**src/rtl/fetch_stage_pkg.sv**
```systemverilog
// Shared CPU types for the fetch stage.
// Word type, fetch FSM states and PC increment.
package cpu_types_pkg;

  localparam int WORD_W  = 32;
  localparam int PC_STEP = 4;

  typedef logic [WORD_W-1:0] word_t;

  typedef enum logic [1:0] {
    RUN,
    DRAIN,
    HALTED
  } fetch_state_t;

endpackage

```
**src/rtl/fetch_stage_if.sv**
```systemverilog
// Instruction-memory port between fetch and imem.
// master = fetch side, slave = memory side.
interface fetch_stage_if #(
  parameter int WORD_W = 32
);

  logic              ihit;
  logic [WORD_W-1:0] iload;
  logic              imemREN;
  logic [WORD_W-1:0] imemaddr;

  modport master (
    input  ihit,
    input  iload,
    output imemREN,
    output imemaddr
  );

  modport slave (
    output ihit,
    output iload,
    input  imemREN,
    input  imemaddr
  );

endinterface

```
**src/rtl/fetch_stage.sv**
```systemverilog
// Instruction fetch: owns the PC, drives imem, feeds IF/ID.
// Redirects behind a miss are parked in pend_pc until the miss drains.
module fetch_stage
  import cpu_types_pkg::*;
#(
  parameter logic [31:0] PC_INIT = 32'h0000_0000,
  parameter int          WORD_W  = 32
) (
  input  logic              CLK,
  input  logic              nRST,
  fetch_stage_if.master     imem,
  input  logic              stall,
  input  logic              redirect,
  input  logic [WORD_W-1:0] redirect_pc,
  input  logic              halt,
  output logic [WORD_W-1:0] instr,
  output logic [WORD_W-1:0] pcp4,
  output logic              fetch_valid,
  output logic              fetch_flush,
  output logic [WORD_W-1:0] pc
);

  fetch_state_t      state, state_n;
  logic [WORD_W-1:0] pc_n;
  logic [WORD_W-1:0] pend_pc, pend_n;
  logic [WORD_W-1:0] tgt;

  assign tgt         = {redirect_pc[WORD_W-1:2], 2'b00};
  assign pcp4        = pc + WORD_W'(PC_STEP);
  assign instr       = imem.iload;
  assign fetch_flush = redirect;
  assign imem.imemaddr = pc;

  always_ff @(posedge CLK or negedge nRST) begin
    if (!nRST) begin
      state   <= RUN;
      pc      <= PC_INIT[WORD_W-1:0];
      pend_pc <= '0;
    end else begin
      state   <= state_n;
      pc      <= pc_n;
      pend_pc <= pend_n;
    end
  end

  always_comb begin
    state_n      = state;
    pc_n         = pc;
    pend_n       = pend_pc;
    fetch_valid  = 1'b0;
    imem.imemREN = 1'b1;
    unique case (state)
      RUN: begin
        if (halt) begin
          state_n = HALTED;
        end else if (redirect) begin
          if (imem.ihit) begin
            pc_n = tgt;
          end else begin
            pend_n  = tgt;
            state_n = DRAIN;
          end
        end else if (!stall && imem.ihit) begin
          fetch_valid = 1'b1;
          pc_n        = pcp4;
        end
      end
      // Address held stable until the stale miss returns.
      DRAIN: begin
        if (halt) begin
          state_n = HALTED;
        end else if (redirect) begin
          pend_n = tgt;
          if (imem.ihit) begin
            pc_n    = tgt;
            state_n = RUN;
          end
        end else if (imem.ihit) begin
          pc_n    = pend_pc;
          state_n = RUN;
        end
      end
      HALTED: begin
        imem.imemREN = 1'b0;
      end
      default: begin
        state_n = RUN;
      end
    endcase
  end

endmodule

```
**src/flat_wrapper.sv**
```systemverilog
// flat-port wrapper written by rule: the top's interface ports become plain ports
module fetch_stage_flat import cpu_types_pkg::*;
#(
  parameter logic [31:0] PC_INIT = 32'h0000_0000,
  parameter int          WORD_W  = 32
)
  (CLK, nRST, stall, redirect, redirect_pc, halt, instr, pcp4, fetch_valid, fetch_flush, pc, imem_ihit, imem_iload, imem_imemREN, imem_imemaddr);
  fetch_stage_if #(.WORD_W(WORD_W)) imem_i ();
  input  logic CLK;
  input  logic nRST;
  input  logic stall;
  input  logic redirect;
  input  logic [WORD_W-1:0] redirect_pc;
  input  logic halt;
  output logic [WORD_W-1:0] instr;
  output logic [WORD_W-1:0] pcp4;
  output logic fetch_valid;
  output logic fetch_flush;
  output logic [WORD_W-1:0] pc;
  input wire logic [$bits(imem_i.ihit)-1:0] imem_ihit;
  input wire logic [$bits(imem_i.iload)-1:0] imem_iload;
  output wire logic [$bits(imem_i.imemREN)-1:0] imem_imemREN;
  output wire logic [$bits(imem_i.imemaddr)-1:0] imem_imemaddr;
  assign imem_i.ihit = imem_ihit;
  assign imem_i.iload = imem_iload;
  assign imem_imemREN = imem_i.imemREN;
  assign imem_imemaddr = imem_i.imemaddr;
  fetch_stage #(.PC_INIT(PC_INIT), .WORD_W(WORD_W)) u_core (.CLK(CLK), .nRST(nRST), .imem(imem_i), .stall(stall), .redirect(redirect), .redirect_pc(redirect_pc), .halt(halt), .instr(instr), .pcp4(pcp4), .fetch_valid(fetch_valid), .fetch_flush(fetch_flush), .pc(pc));
endmodule
```
**config.mk**
```make
export PLATFORM = asap7
export DESIGN_NAME = fetch_stage_flat
export DESIGN_NICKNAME = d
export VERILOG_FILES = /design/src/rtl/fetch_stage_pkg.sv /design/src/rtl/fetch_stage_if.sv /design/src/rtl/fetch_stage.sv /design/src/flat_wrapper.sv
export SDC_FILE = /design/constraint.sdc
export NUM_CORES = 1
export LEC_CHECK = 0
export BUFFER_PORTS_ARGS = -buffer_cell BUFx2_ASAP7_75t_R
export CORE_ASPECT_RATIO = 2
export CORE_MARGIN = 1
export CORE_UTILIZATION = 25
export CORNER = WC
export DETAILED_ROUTE_END_ITERATION = 7
export HOLD_SLACK_MARGIN = 15.0
export PLACE_DENSITY = 0.47
export SLEW_MARGIN = 25
export SYNTH_ARGS = -nofsm -noshare
export SYNTH_HDL_FRONTEND = slang
export SYNTH_SLANG_ARGS = --single-unit
export TNS_END_PERCENT = 10
```
**constraint.sdc**
```tcl
# times in ps, capacitances in fF
create_clock -name CLK -period 640 [get_ports CLK]
set_input_delay 128 -clock CLK [delete_from_list [all_inputs] [get_ports CLK]]
set_output_delay 128 -clock CLK [all_outputs]
set_load 1 [all_outputs]
```
==> flow_metrics.env, run 1 <==
export IMPL_outcome="complete, but fails checks"
export IMPL_violations="setup timing"
export IMPL_grt_overflow_total=0
export IMPL_worstSetupPathType="flip-flop to primary output"
export IMPL_area_growth_pct=22.2
export IMPL_drive_gt1_share_pct=40.0
export IMPL_hold_viol_final=0
export IMPL_seq_area_frac_synth_pct=36.3
export IMPL_power_w=0.000175
export IMPL_dr_wl_m3_um=1020
export IMPL_rows=85
export IMPL_clock_sinks=64
export IMPL_rrSetupSlack_ps=143
export IMPL_drt_iter0_markers=139
export IMPL_synth_top_area_cell="DFFASRHQNx1"
export IMPL_max_cap_viol_count=0
export IMPL_most_common_layout_cells="159 x BUFx2, 71 x INVx1, 64 x DFFASRHQNx1, 64 x TIEHIx1, 51 x AO21x1"
export IMPL_die_height_um=25.1
export IMPL_relSlewSlack_pct=39.7
export IMPL_yosys_warnings=1
export IMPL_place_gp_congestion=0.527
export IMPL_syn_area_per_cell_um2=0.126
export IMPL_drc=0
export IMPL_htree_levels=3
export IMPL_grt_pass1_vias=5223
export IMPL_track_usage_pct=7.05
export IMPL_die_x_um=13.6
export IMPL_initial_core_util_pct=25.3
export IMPL_m2Wirelength_um=674
export IMPL_nets=733
export IMPL_skew_ps=4.34
export IMPL_wl_um=1970
export IMPL_synth_top_area_share_pct=36.3
export IMPL_grt_max_degree=39
export IMPL_viasPerCell=6.55
export IMPL_min_period_ps=649
export IMPL_fmax_ghz=1.54
export IMPL_m4WireLength_um=192
export IMPL_io_pins=201
export IMPL_cts_clk_slew_worst_paths_ps=23
export IMPL_setup_ws_ps=-9.42
export IMPL_layout_commonest_cell="BUFx2"
export IMPL_cp_end_kind="primary output"
export IMPL_clk_latency_ps=78
export IMPL_hpwl_um=1480
export IMPL_clk_path_buf_depth=2
export IMPL_portBuffers=134
export IMPL_async_reset_ff_share_pct=100
export IMPL_syn_inst=529
export IMPL_diodes=0
export IMPL_wire_per_inst_um=2.35
export IMPL_critical_path_required_ps=512
export IMPL_die_area_um2=341
export IMPL_leakagePower_nw=1040
export IMPL_final_antenna_net_count=0
export IMPL_peakVddDrop_uv=1050
export IMPL_coreArea_um2=264
export IMPL_preCtsSetupSlack_ps=39.2
export IMPL_netlist_area_um2=66.9
export IMPL_drt_first_pass_iters=4
export IMPL_setup_tns_final_ps=-34.3
export IMPL_tightest_slew_ps=193
export IMPL_finalSetupViolations=7
export IMPL_synthFlopType="DFFASRHQNx1"
export IMPL_rsz0062_at_grt="true"
export IMPL_critical_path_arrival_ps=521
export IMPL_cts_root_buffer="BUFx8"
export IMPL_cts_tree="built"
export IMPL_worstSetupStartpointType="flip-flop"
export IMPL_period_share_pct=101
export IMPL_power_density_mw_per_mm2=2140
export IMPL_hold_class="input pin to asynchronous set/reset pin"
export IMPL_grt_pass1_wl_um=2930
export IMPL_slew_viol_final=0
export IMPL_synth_area_leaders="DFFASRHQNx1 36%, BUFx2 11%, AO21x1 6.7%, NOR2x1 5.1%, AO32x1 5.1%"
export IMPL_yosysUniqueCellTypes=37
export IMPL_numCtsBuffers=9
export IMPL_ys_seq_elements=64
export IMPL_crit_path_max_fanout=5
export IMPL_vias=5489
==> through the flow <==
stage | cell area, µm² | instances | util (%) | hold WS [ps]
4_1_cts | 81.4 | 836 | 30.8 | 78.7
6_report | 81.7 | 838 | 31.0 | 81.1
3_5_place_dp | 78.0 | 811 | 29.5 | 105
3_3_place_gp | 78.0 | 811 | 29.5 | 103
5_1_grt | 81.7 | 838 | 31.0 | 77.7
2_1_floorplan | 69.6 | 592 | - | 99.8
==> worst max-delay path, cell delays in order, from the launching register on <==
cell and delay (ps):
DFFASRHQNx1 107, OR4x1 78, OR4x2 87, BUFx6f 39, OR3x1 55, XNOR2x2 46
BUFx3 28
==> kinds of logic after synthesis <==
kind of cell              count (synthesis)  synth area share, %
buffers and inverters                   183                 17.4
other                                     1               0.0654
AOI/OAI and AO/OA                       141                 24.4
xor gates and xnor gates                 22                 5.28
and+or+nand+nor                         118                 16.6
DFF                                      64                 36.3
==> flip-flops by register name (all words and copies together) (netlist names) <==
signal,count
u_core.imem.imemaddr,32
u_core.pend_pc,30
u_core.state,2
==> synth_stat cells (all sizes together), types with 2 or more instances <==
cell type / instances
BUF: 111
INV: 72
DFFASRHQN: 64
AO21: 51
NOR2: 39
AO32: 29
XNOR2: 21
NAND2: 19
OR3: 17
OAI21: 14
OA222: 13
OA21: 12
OR4: 10
AND4: 8
AND2: 7
AO222: 7
OR2: 7
AND3: 5
AO22: 5
AO221: 4
NOR3: 3
AOI21: 2
OA211: 2
OR5: 2
==> where the power goes <==
| part | internal (W) | leakage (nW) | total [W] | switching, W |
|---|---|---|---|---|
| sequential | 0.0000639 | 154 | 0.0000641 | 0 |
| clock | 0.0000584 | 47.7 | 0.0000935 | 0.0000351 |
| combinational | 0.00000539 | 842 | 0.0000172 | 0.0000109 |
| total | 0.000128 | 1040 | 0.000175 | 0.0000460 |
==> final cells by class <==
type	instances	area, µm²
fillers	1352	182
multi-input cells	281	31.0
flip-flops and latches	64	24.3
repair buffers	171	13.0
well taps	170	4.96
inverters	72	3.16
tie cells	64	2.80
clock buffers	15	2.48
clock inverters	1	0.0729
==> worst paths after layout <==
kind	start	depth (start not counted)	end
max reg2reg	u_core.imem.imemaddr[16]	7	u_core.imem.imemaddr[25]
max in group asynchronous	nRST	2	u_core.imem.imemaddr[5]
max	u_core.imem.imemaddr[16]	6	pcp4[22]
min in group CLK	redirect_pc[28]	2	u_core.pend_pc[28]
min reg2reg	u_core.imem.imemaddr[1]	2	u_core.imem.imemaddr[1]
min	nRST	1	u_core.imem.imemaddr[0]
==> metal layers <==
metal / global-route usage [%] / part of all wire (%) / vias up
M1: - / - / 1954
M2: 13.8 / 34 / 3036
M3: 15.0 / 52 / 384
M4: 2.71 / 9.7 / 115
M5: 2.67 / 4.5 / 0
M6: 0 / 0 / 0
M7: 0 / 0 / -
==> repair_timing <==
item / CTS / global route
setup endpoints to repair: 15 / 15
pin swaps: 12 / 4
setup buffers: 9 / 0
resized for setup: 8 / 2
hold buffers: 0 / 0
No activity file was read; power rests on OpenSTA's default activity.
==> run 2: changes to the inputs <==
--- a/config.mk
+++ b/config.mk
@@ -11,6 +11,7 @@
 export CORE_UTILIZATION = 25
 export CORNER = WC
 export DETAILED_ROUTE_END_ITERATION = 7
+export GPL_TIMING_DRIVEN = 0
 export HOLD_SLACK_MARGIN = 15.0
 export PLACE_DENSITY = 0.47
 export SLEW_MARGIN = 25
==> run 2 against run 1 <==
Against the previous run: the flow still finishes with violations (setup timing); worst hold slack got worse by 21 ps; global-route usage increased by 0.78 points; fmax decreased by 3.2%; non-clock buffer count increased by 126; critical path type unchanged; highest routed layer unchanged.
==> flow_metrics.env, run 2 (synthesis gave the netlist of run 1 again) <==
export IMPL_tightest_slew_ps=134
export IMPL_r2r_start="u_core.imem.imemaddr[5]"
export IMPL_regArea_um2=24.3
export IMPL_preCtsSetupSlack_ps=-10.9
export IMPL_power_density_mw_per_mm2=1920
export IMPL_grt_pass1_vias=5505
export IMPL_die_area_um2=341
export IMPL_io_pins=201
export IMPL_vias=5905
export IMPL_whs_ps=59.7
export IMPL_worstSetupStartpointType="flip-flop"
export IMPL_leakagePower_nw=1240
export IMPL_cts_root_buffer="BUFx8"
export IMPL_place_gp_congestion=0.537
export IMPL_htree_levels=3
export IMPL_violations="setup timing"
export IMPL_final_antenna_net_count=0
export IMPL_portBuffers=165
export IMPL_fmax_ghz=1.49
export IMPL_cts_clk_slew_worst_paths_ps=21
export IMPL_hold_viol_final=0
export IMPL_drt_first_pass_iters=4
export IMPL_crit_path_start="u_core.imem.imemaddr[5]"
export IMPL_wl_um=2210
export IMPL_die_x_um=13.6
export IMPL_max_cap_viol_count=0
export IMPL_numCtsBuffers=9
export IMPL_area_growth_pct=36.2
export IMPL_coreArea_um2=264
export IMPL_rsz0062_at_grt="true"
export IMPL_multi_input_area_um2=31.0
export IMPL_cp_end_kind="primary output"
export IMPL_drc=0
export IMPL_grt_pass1_wl_um=3190
export IMPL_clock_sinks=64
export IMPL_largest_register_ffs=32
export IMPL_cts_tree="built"
export IMPL_drive_gt1_share_pct=49.2
export IMPL_peakVddDrop_uv=740
export IMPL_die_height_um=25.1
export IMPL_postLayoutCoreUtil_pct=34.5
export IMPL_finalSetupViolations=13
export IMPL_nets=859
export IMPL_clk_latency_ps=78
export IMPL_skew_ps=4.41
export IMPL_n_fill_cell=1381
export IMPL_cts_hold_buf=0
export IMPL_wire_per_inst_um=2.30
export IMPL_period_share_pct=105
export IMPL_relSlewSlack_pct=58.2
export IMPL_viasPerCell=6.14
export IMPL_track_usage_pct=7.83
export IMPL_clk_path_buf_depth=2
export IMPL_grt_overflow_total=0
export IMPL_slew_viol_final=0
export IMPL_critical_path_required_ps=512
export IMPL_outcome="complete, but fails checks"
export IMPL_rows=85
export IMPL_critical_path_arrival_ps=543
export IMPL_grt_max_degree=26
export IMPL_worstSetupPathType="flip-flop to primary output"
export IMPL_crit_path_max_fanout=6
export IMPL_hpwl_um=1760
export IMPL_setup_ws_ps=-31.1
export IMPL_most_common_layout_cells="282 x BUFx2, 71 x INVx1, 64 x DFFASRHQNx1, 64 x TIEHIx1, 51 x AO21x1"
export IMPL_initial_core_util_pct=25.3
export IMPL_hold_class="input pin to asynchronous set/reset pin"
export IMPL_min_period_ps=671
export IMPL_diodes=0
export IMPL_drt_iter0_markers=137
export IMPL_layout_commonest_cell="BUFx2"
-- run 2: what timing repair did --
item	4_1_cts	5_1_grt
pin swaps	12	5
endpoints found under the setup margin	18	18
resized for setup	5	4
cloned	0	0
setup buffers	14	5
-- run 2: path summary, 6_finish.rpt --
path / slack [ps] / cells past startpoint / end
setup reg to reg: 105 / 9 / u_core.imem.imemaddr[25]
hold reg to reg: 102 / 2 / u_core.imem.imemaddr[0]
max in group asynchronous: 444 / 3 / u_core.imem.imemaddr[30]
min in group CLK: 82 / 2 / u_core.pend_pc[26]
hold / removal: 60 / 1 / u_core.pend_pc[12]
setup / recovery: -31 / 8 / pcp4[18]
-- run 2: power by group --
group          total (W)  internal (W)  switching, W  leakage (nW)
Combinational  0.0000247     0.0000105     0.0000131          1040
Clock          0.0000857     0.0000518     0.0000338          41.5
Sequential     0.0000641     0.0000639             0           154
-- run 2: area by class of cell --
| type | instances | share of cell area [%] |
|---|---|---|
| Multi-Input combinational cell | 281 | 34.0 |
| Sequential cell | 64 | 26.6 |
| Timing Repair Buffer | 186 | 15.5 |
| Buffer | 111 | 9.40 |
| Tap cell | 170 | 5.44 |
| Inverter | 72 | 3.49 |
| Tie cell | 64 | 3.07 |
| Clock buffer | 14 | 2.47 |
-- run 2: per-stage QoR --
| stage | total power (W) | instances | instance area, µm² | TNS [ps] |
|---|---|---|---|---|
| after floorplan | 0.0000789 | 592 | 69.6 | 0 |
| after global placement | 0.0000895 | 927 | 86.6 | -10.5 |
| after detailed placement | 0.0000903 | 929 | 87.2 | -10.9 |
| after CTS | 0.000176 | 957 | 90.6 | -366 |
| after global routing | 0.000181 | 962 | 91.1 | -473 |
| final | 0.000174 | 962 | 91.1 | -274 |
-- run 2: metal layers --
metal	routed length (µm)	share of wire, %	up-vias	GRT usage [%]
M7	0	0	-	0
M6	0	0	0	0
M5	84	3.8	0	2.87
M4	233	11	75	3.57
M3	1150	52	373	16.8
M2	742	34	3253	14.7
M1	-	-	2204	-
-- run 2: worst max-delay path: stages, from the launching register on --
cell	delay, ps
DFFASRHQNx1	96
OR5x1	81
BUFx6f	33
OR4x2	77
BUFx6f	37
BUFx4f	34
NOR2x2	19
XNOR2x2	56
BUFx2	32
==> run 3: changes to the inputs <==
--- a/config.mk
+++ b/config.mk
@@ -8,12 +8,13 @@
 export BUFFER_PORTS_ARGS = -buffer_cell BUFx2_ASAP7_75t_R
 export CORE_ASPECT_RATIO = 2
 export CORE_MARGIN = 1
-export CORE_UTILIZATION = 25
+export CORE_UTILIZATION = 30
 export CORNER = WC
 export DETAILED_ROUTE_END_ITERATION = 7
 export GPL_TIMING_DRIVEN = 0
 export HOLD_SLACK_MARGIN = 15.0
-export PLACE_DENSITY = 0.47
+export PLACE_DENSITY = 0.53
+export RECOVER_POWER = 50
 export SLEW_MARGIN = 25
 export SYNTH_ARGS = -nofsm -noshare
 export SYNTH_HDL_FRONTEND = slang
==> run 3 against run 2 <==
Against the previous run: the flow still finishes with violations (setup timing); clock power is 22% lower; critical path depth fell by 1; final area fell by 2.0%; worst setup slack lost 26 ps; utilization increased by 6.3 points; critical path type unchanged; largest cell class unchanged; largest power group unchanged.
==> flow_metrics.env, run 3 (synthesis gave the netlist of run 1 again) <==
export IMPL_vias=5955
export IMPL_fin_area_um2=89.3
export IMPL_rrSetupSlack_ps=98
export IMPL_hold_class="input pin to asynchronous set/reset pin"
export IMPL_violations="setup timing"
export IMPL_critical_path_max_stage_delay_ps=114
export IMPL_worstSetupStartpointType="flip-flop"
export IMPL_cp_num_buf_inv=3
export IMPL_critical_path_required_ps=512
export IMPL_die_height_um=23.1
export IMPL_critPathTopFamily="simple AND/OR/NAND/NOR gates"
export IMPL_io_pins=201
export IMPL_finalSetupViolations=17
export IMPL_grt_max_degree=26
export IMPL_slew_viol_final=0
export IMPL_crit_path_max_fanout=7
export IMPL_outcome="complete, but fails checks"
export IMPL_grt_pass1_wl_um=3130
export IMPL_min_period_ps=697
export IMPL_most_common_layout_cells="280 x BUFx2, 71 x INVx1, 64 x DFFASRHQNx1, 64 x TIEHIx1, 51 x AO21x1"
export IMPL_layout_commonest_cell="BUFx2"
export IMPL_power_w=0.000154
export IMPL_largest_register_ffs=32
export IMPL_cp_end_kind="primary output"
export IMPL_path_cells="OR5x1, BUFx6f, OR4x2, BUFx6f, OR4x2, XNOR2x2, BUFx3"
export IMPL_peakVddDrop_uv=764
export IMPL_initial_core_util_pct=30.5
export IMPL_power_density_mw_per_mm2=1730
export IMPL_critical_path_arrival_ps=569
export IMPL_skew_ps=7.48
export IMPL_tightest_slew_ps=180
export IMPL_die_area_um2=290
export IMPL_cts_tree="built"
export IMPL_die_x_um=12.6
export IMPL_wire_per_inst_um=2.26
export IMPL_n_fill_cell=1192
export IMPL_drt_first_pass_iters=4
export IMPL_final_antenna_net_count=0
export IMPL_grt_overflow_total=0
export IMPL_clk_path_buf_depth=2
export IMPL_fin_cells=946
export IMPL_fmax_ghz=1.44
export IMPL_grt_pass1_vias=5641
export IMPL_cts_clk_slew_worst_paths_ps=35
export IMPL_viasPerCell=6.29
export IMPL_portBuffers=165
export IMPL_area_growth_pct=33.5
export IMPL_worstSetupPathType="flip-flop to primary output"
export IMPL_htree_levels=3
export IMPL_numPlacedInstances=913
export IMPL_nets=857
export IMPL_drt_iter0_markers=86
export IMPL_period_share_pct=109
export IMPL_hold_viol_final=0
export IMPL_track_usage_pct=8.66
export IMPL_numCtsBuffers=9
export IMPL_drc=0
export IMPL_cts_root_buffer="BUFx4"
export IMPL_cp_slowest_cell="DFFASRHQNx1"
export IMPL_postPlaceCellArea_um2=86.8
export IMPL_setup_ws_ps=-56.7
export IMPL_leakagePower_nw=1200
export IMPL_coreArea_um2=219
export IMPL_diodes=0
export IMPL_rsz0062_at_grt="true"
export IMPL_clk_latency_ps=95
export IMPL_wl_um=2140
export IMPL_place_gp_congestion=0.556
export IMPL_hpwl_um=1690
export IMPL_relSlewSlack_pct=43.8
export IMPL_preCtsSetupSlack_ps=-6.08
export IMPL_whs_ps=47.3
export IMPL_rows=77
export IMPL_clock_sinks=64
export IMPL_max_cap_viol_count=0
export IMPL_drive_gt1_share_pct=49.2
## run 3: what timing repair did
item	4_1_cts	5_1_grt
pin swaps	13	9
setup buffers	10	7
setup endpoints to repair	18	20
hold buffers	0	0
gates resized for setup	5	3
## run 3: layer usage
metal	up-vias	track usage, %	wire, µm
M7	-	0	0
M6	0	0	0
M5	2	3.64	110
M4	94	3.04	213
M3	414	19.6	1140
M2	3243	15.6	674
M1	2202	-	-
## run 3: report_power, final
| group | internal, W | switching (W) | leakage, nW |
|---|---|---|---|
| registers | 0.0000634 | 0 | 154 |
| logic | 0.00000980 | 0.0000130 | 1020 |
| clock network | 0.0000286 | 0.0000381 | 27.2 |
| total | 0.000102 | 0.0000511 | 1200 |
## run 3: path summary, 6_finish.rpt
path                                         start                        to  cells past startpoint
setup / recovery           u_core.imem.imemaddr[6]                  pcp4[20]                      7
hold reg to reg            u_core.imem.imemaddr[0]   u_core.imem.imemaddr[0]                      2
hold / removal                                nRST  u_core.imem.imemaddr[29]                      1
setup reg to reg           u_core.imem.imemaddr[6]  u_core.imem.imemaddr[25]                      9
min in group CLK                   redirect_pc[23]        u_core.pend_pc[23]                      2
max in group asynchronous                     nRST           u_core.state[0]                      2
## run 3: metrics by stage
stage	TNS [ps]	util, %
2_1_floorplan	0	-
3_3_place_gp	-6.00	39.3
3_5_place_dp	-6.08	39.6
4_1_cts	-989	40.8
5_1_grt	-971	40.8
6_report	-658	40.8
## run 3: layout make-up
class / count / area (µm²) / share of cell area (%)
clock buffer: 10 / 1.12 / 1.26
clock inverter: 6 / 0.510 / 0.572
multi-input combinational: 281 / 30.9 / 34.6
buffer: 111 / 8.54 / 9.57
inverter: 72 / 3.16 / 3.54
tap: 154 / 4.49 / 5.03
sequential: 64 / 24.3 / 27.2
tie: 64 / 2.80 / 3.14
timing repair buffer: 184 / 13.5 / 15.1
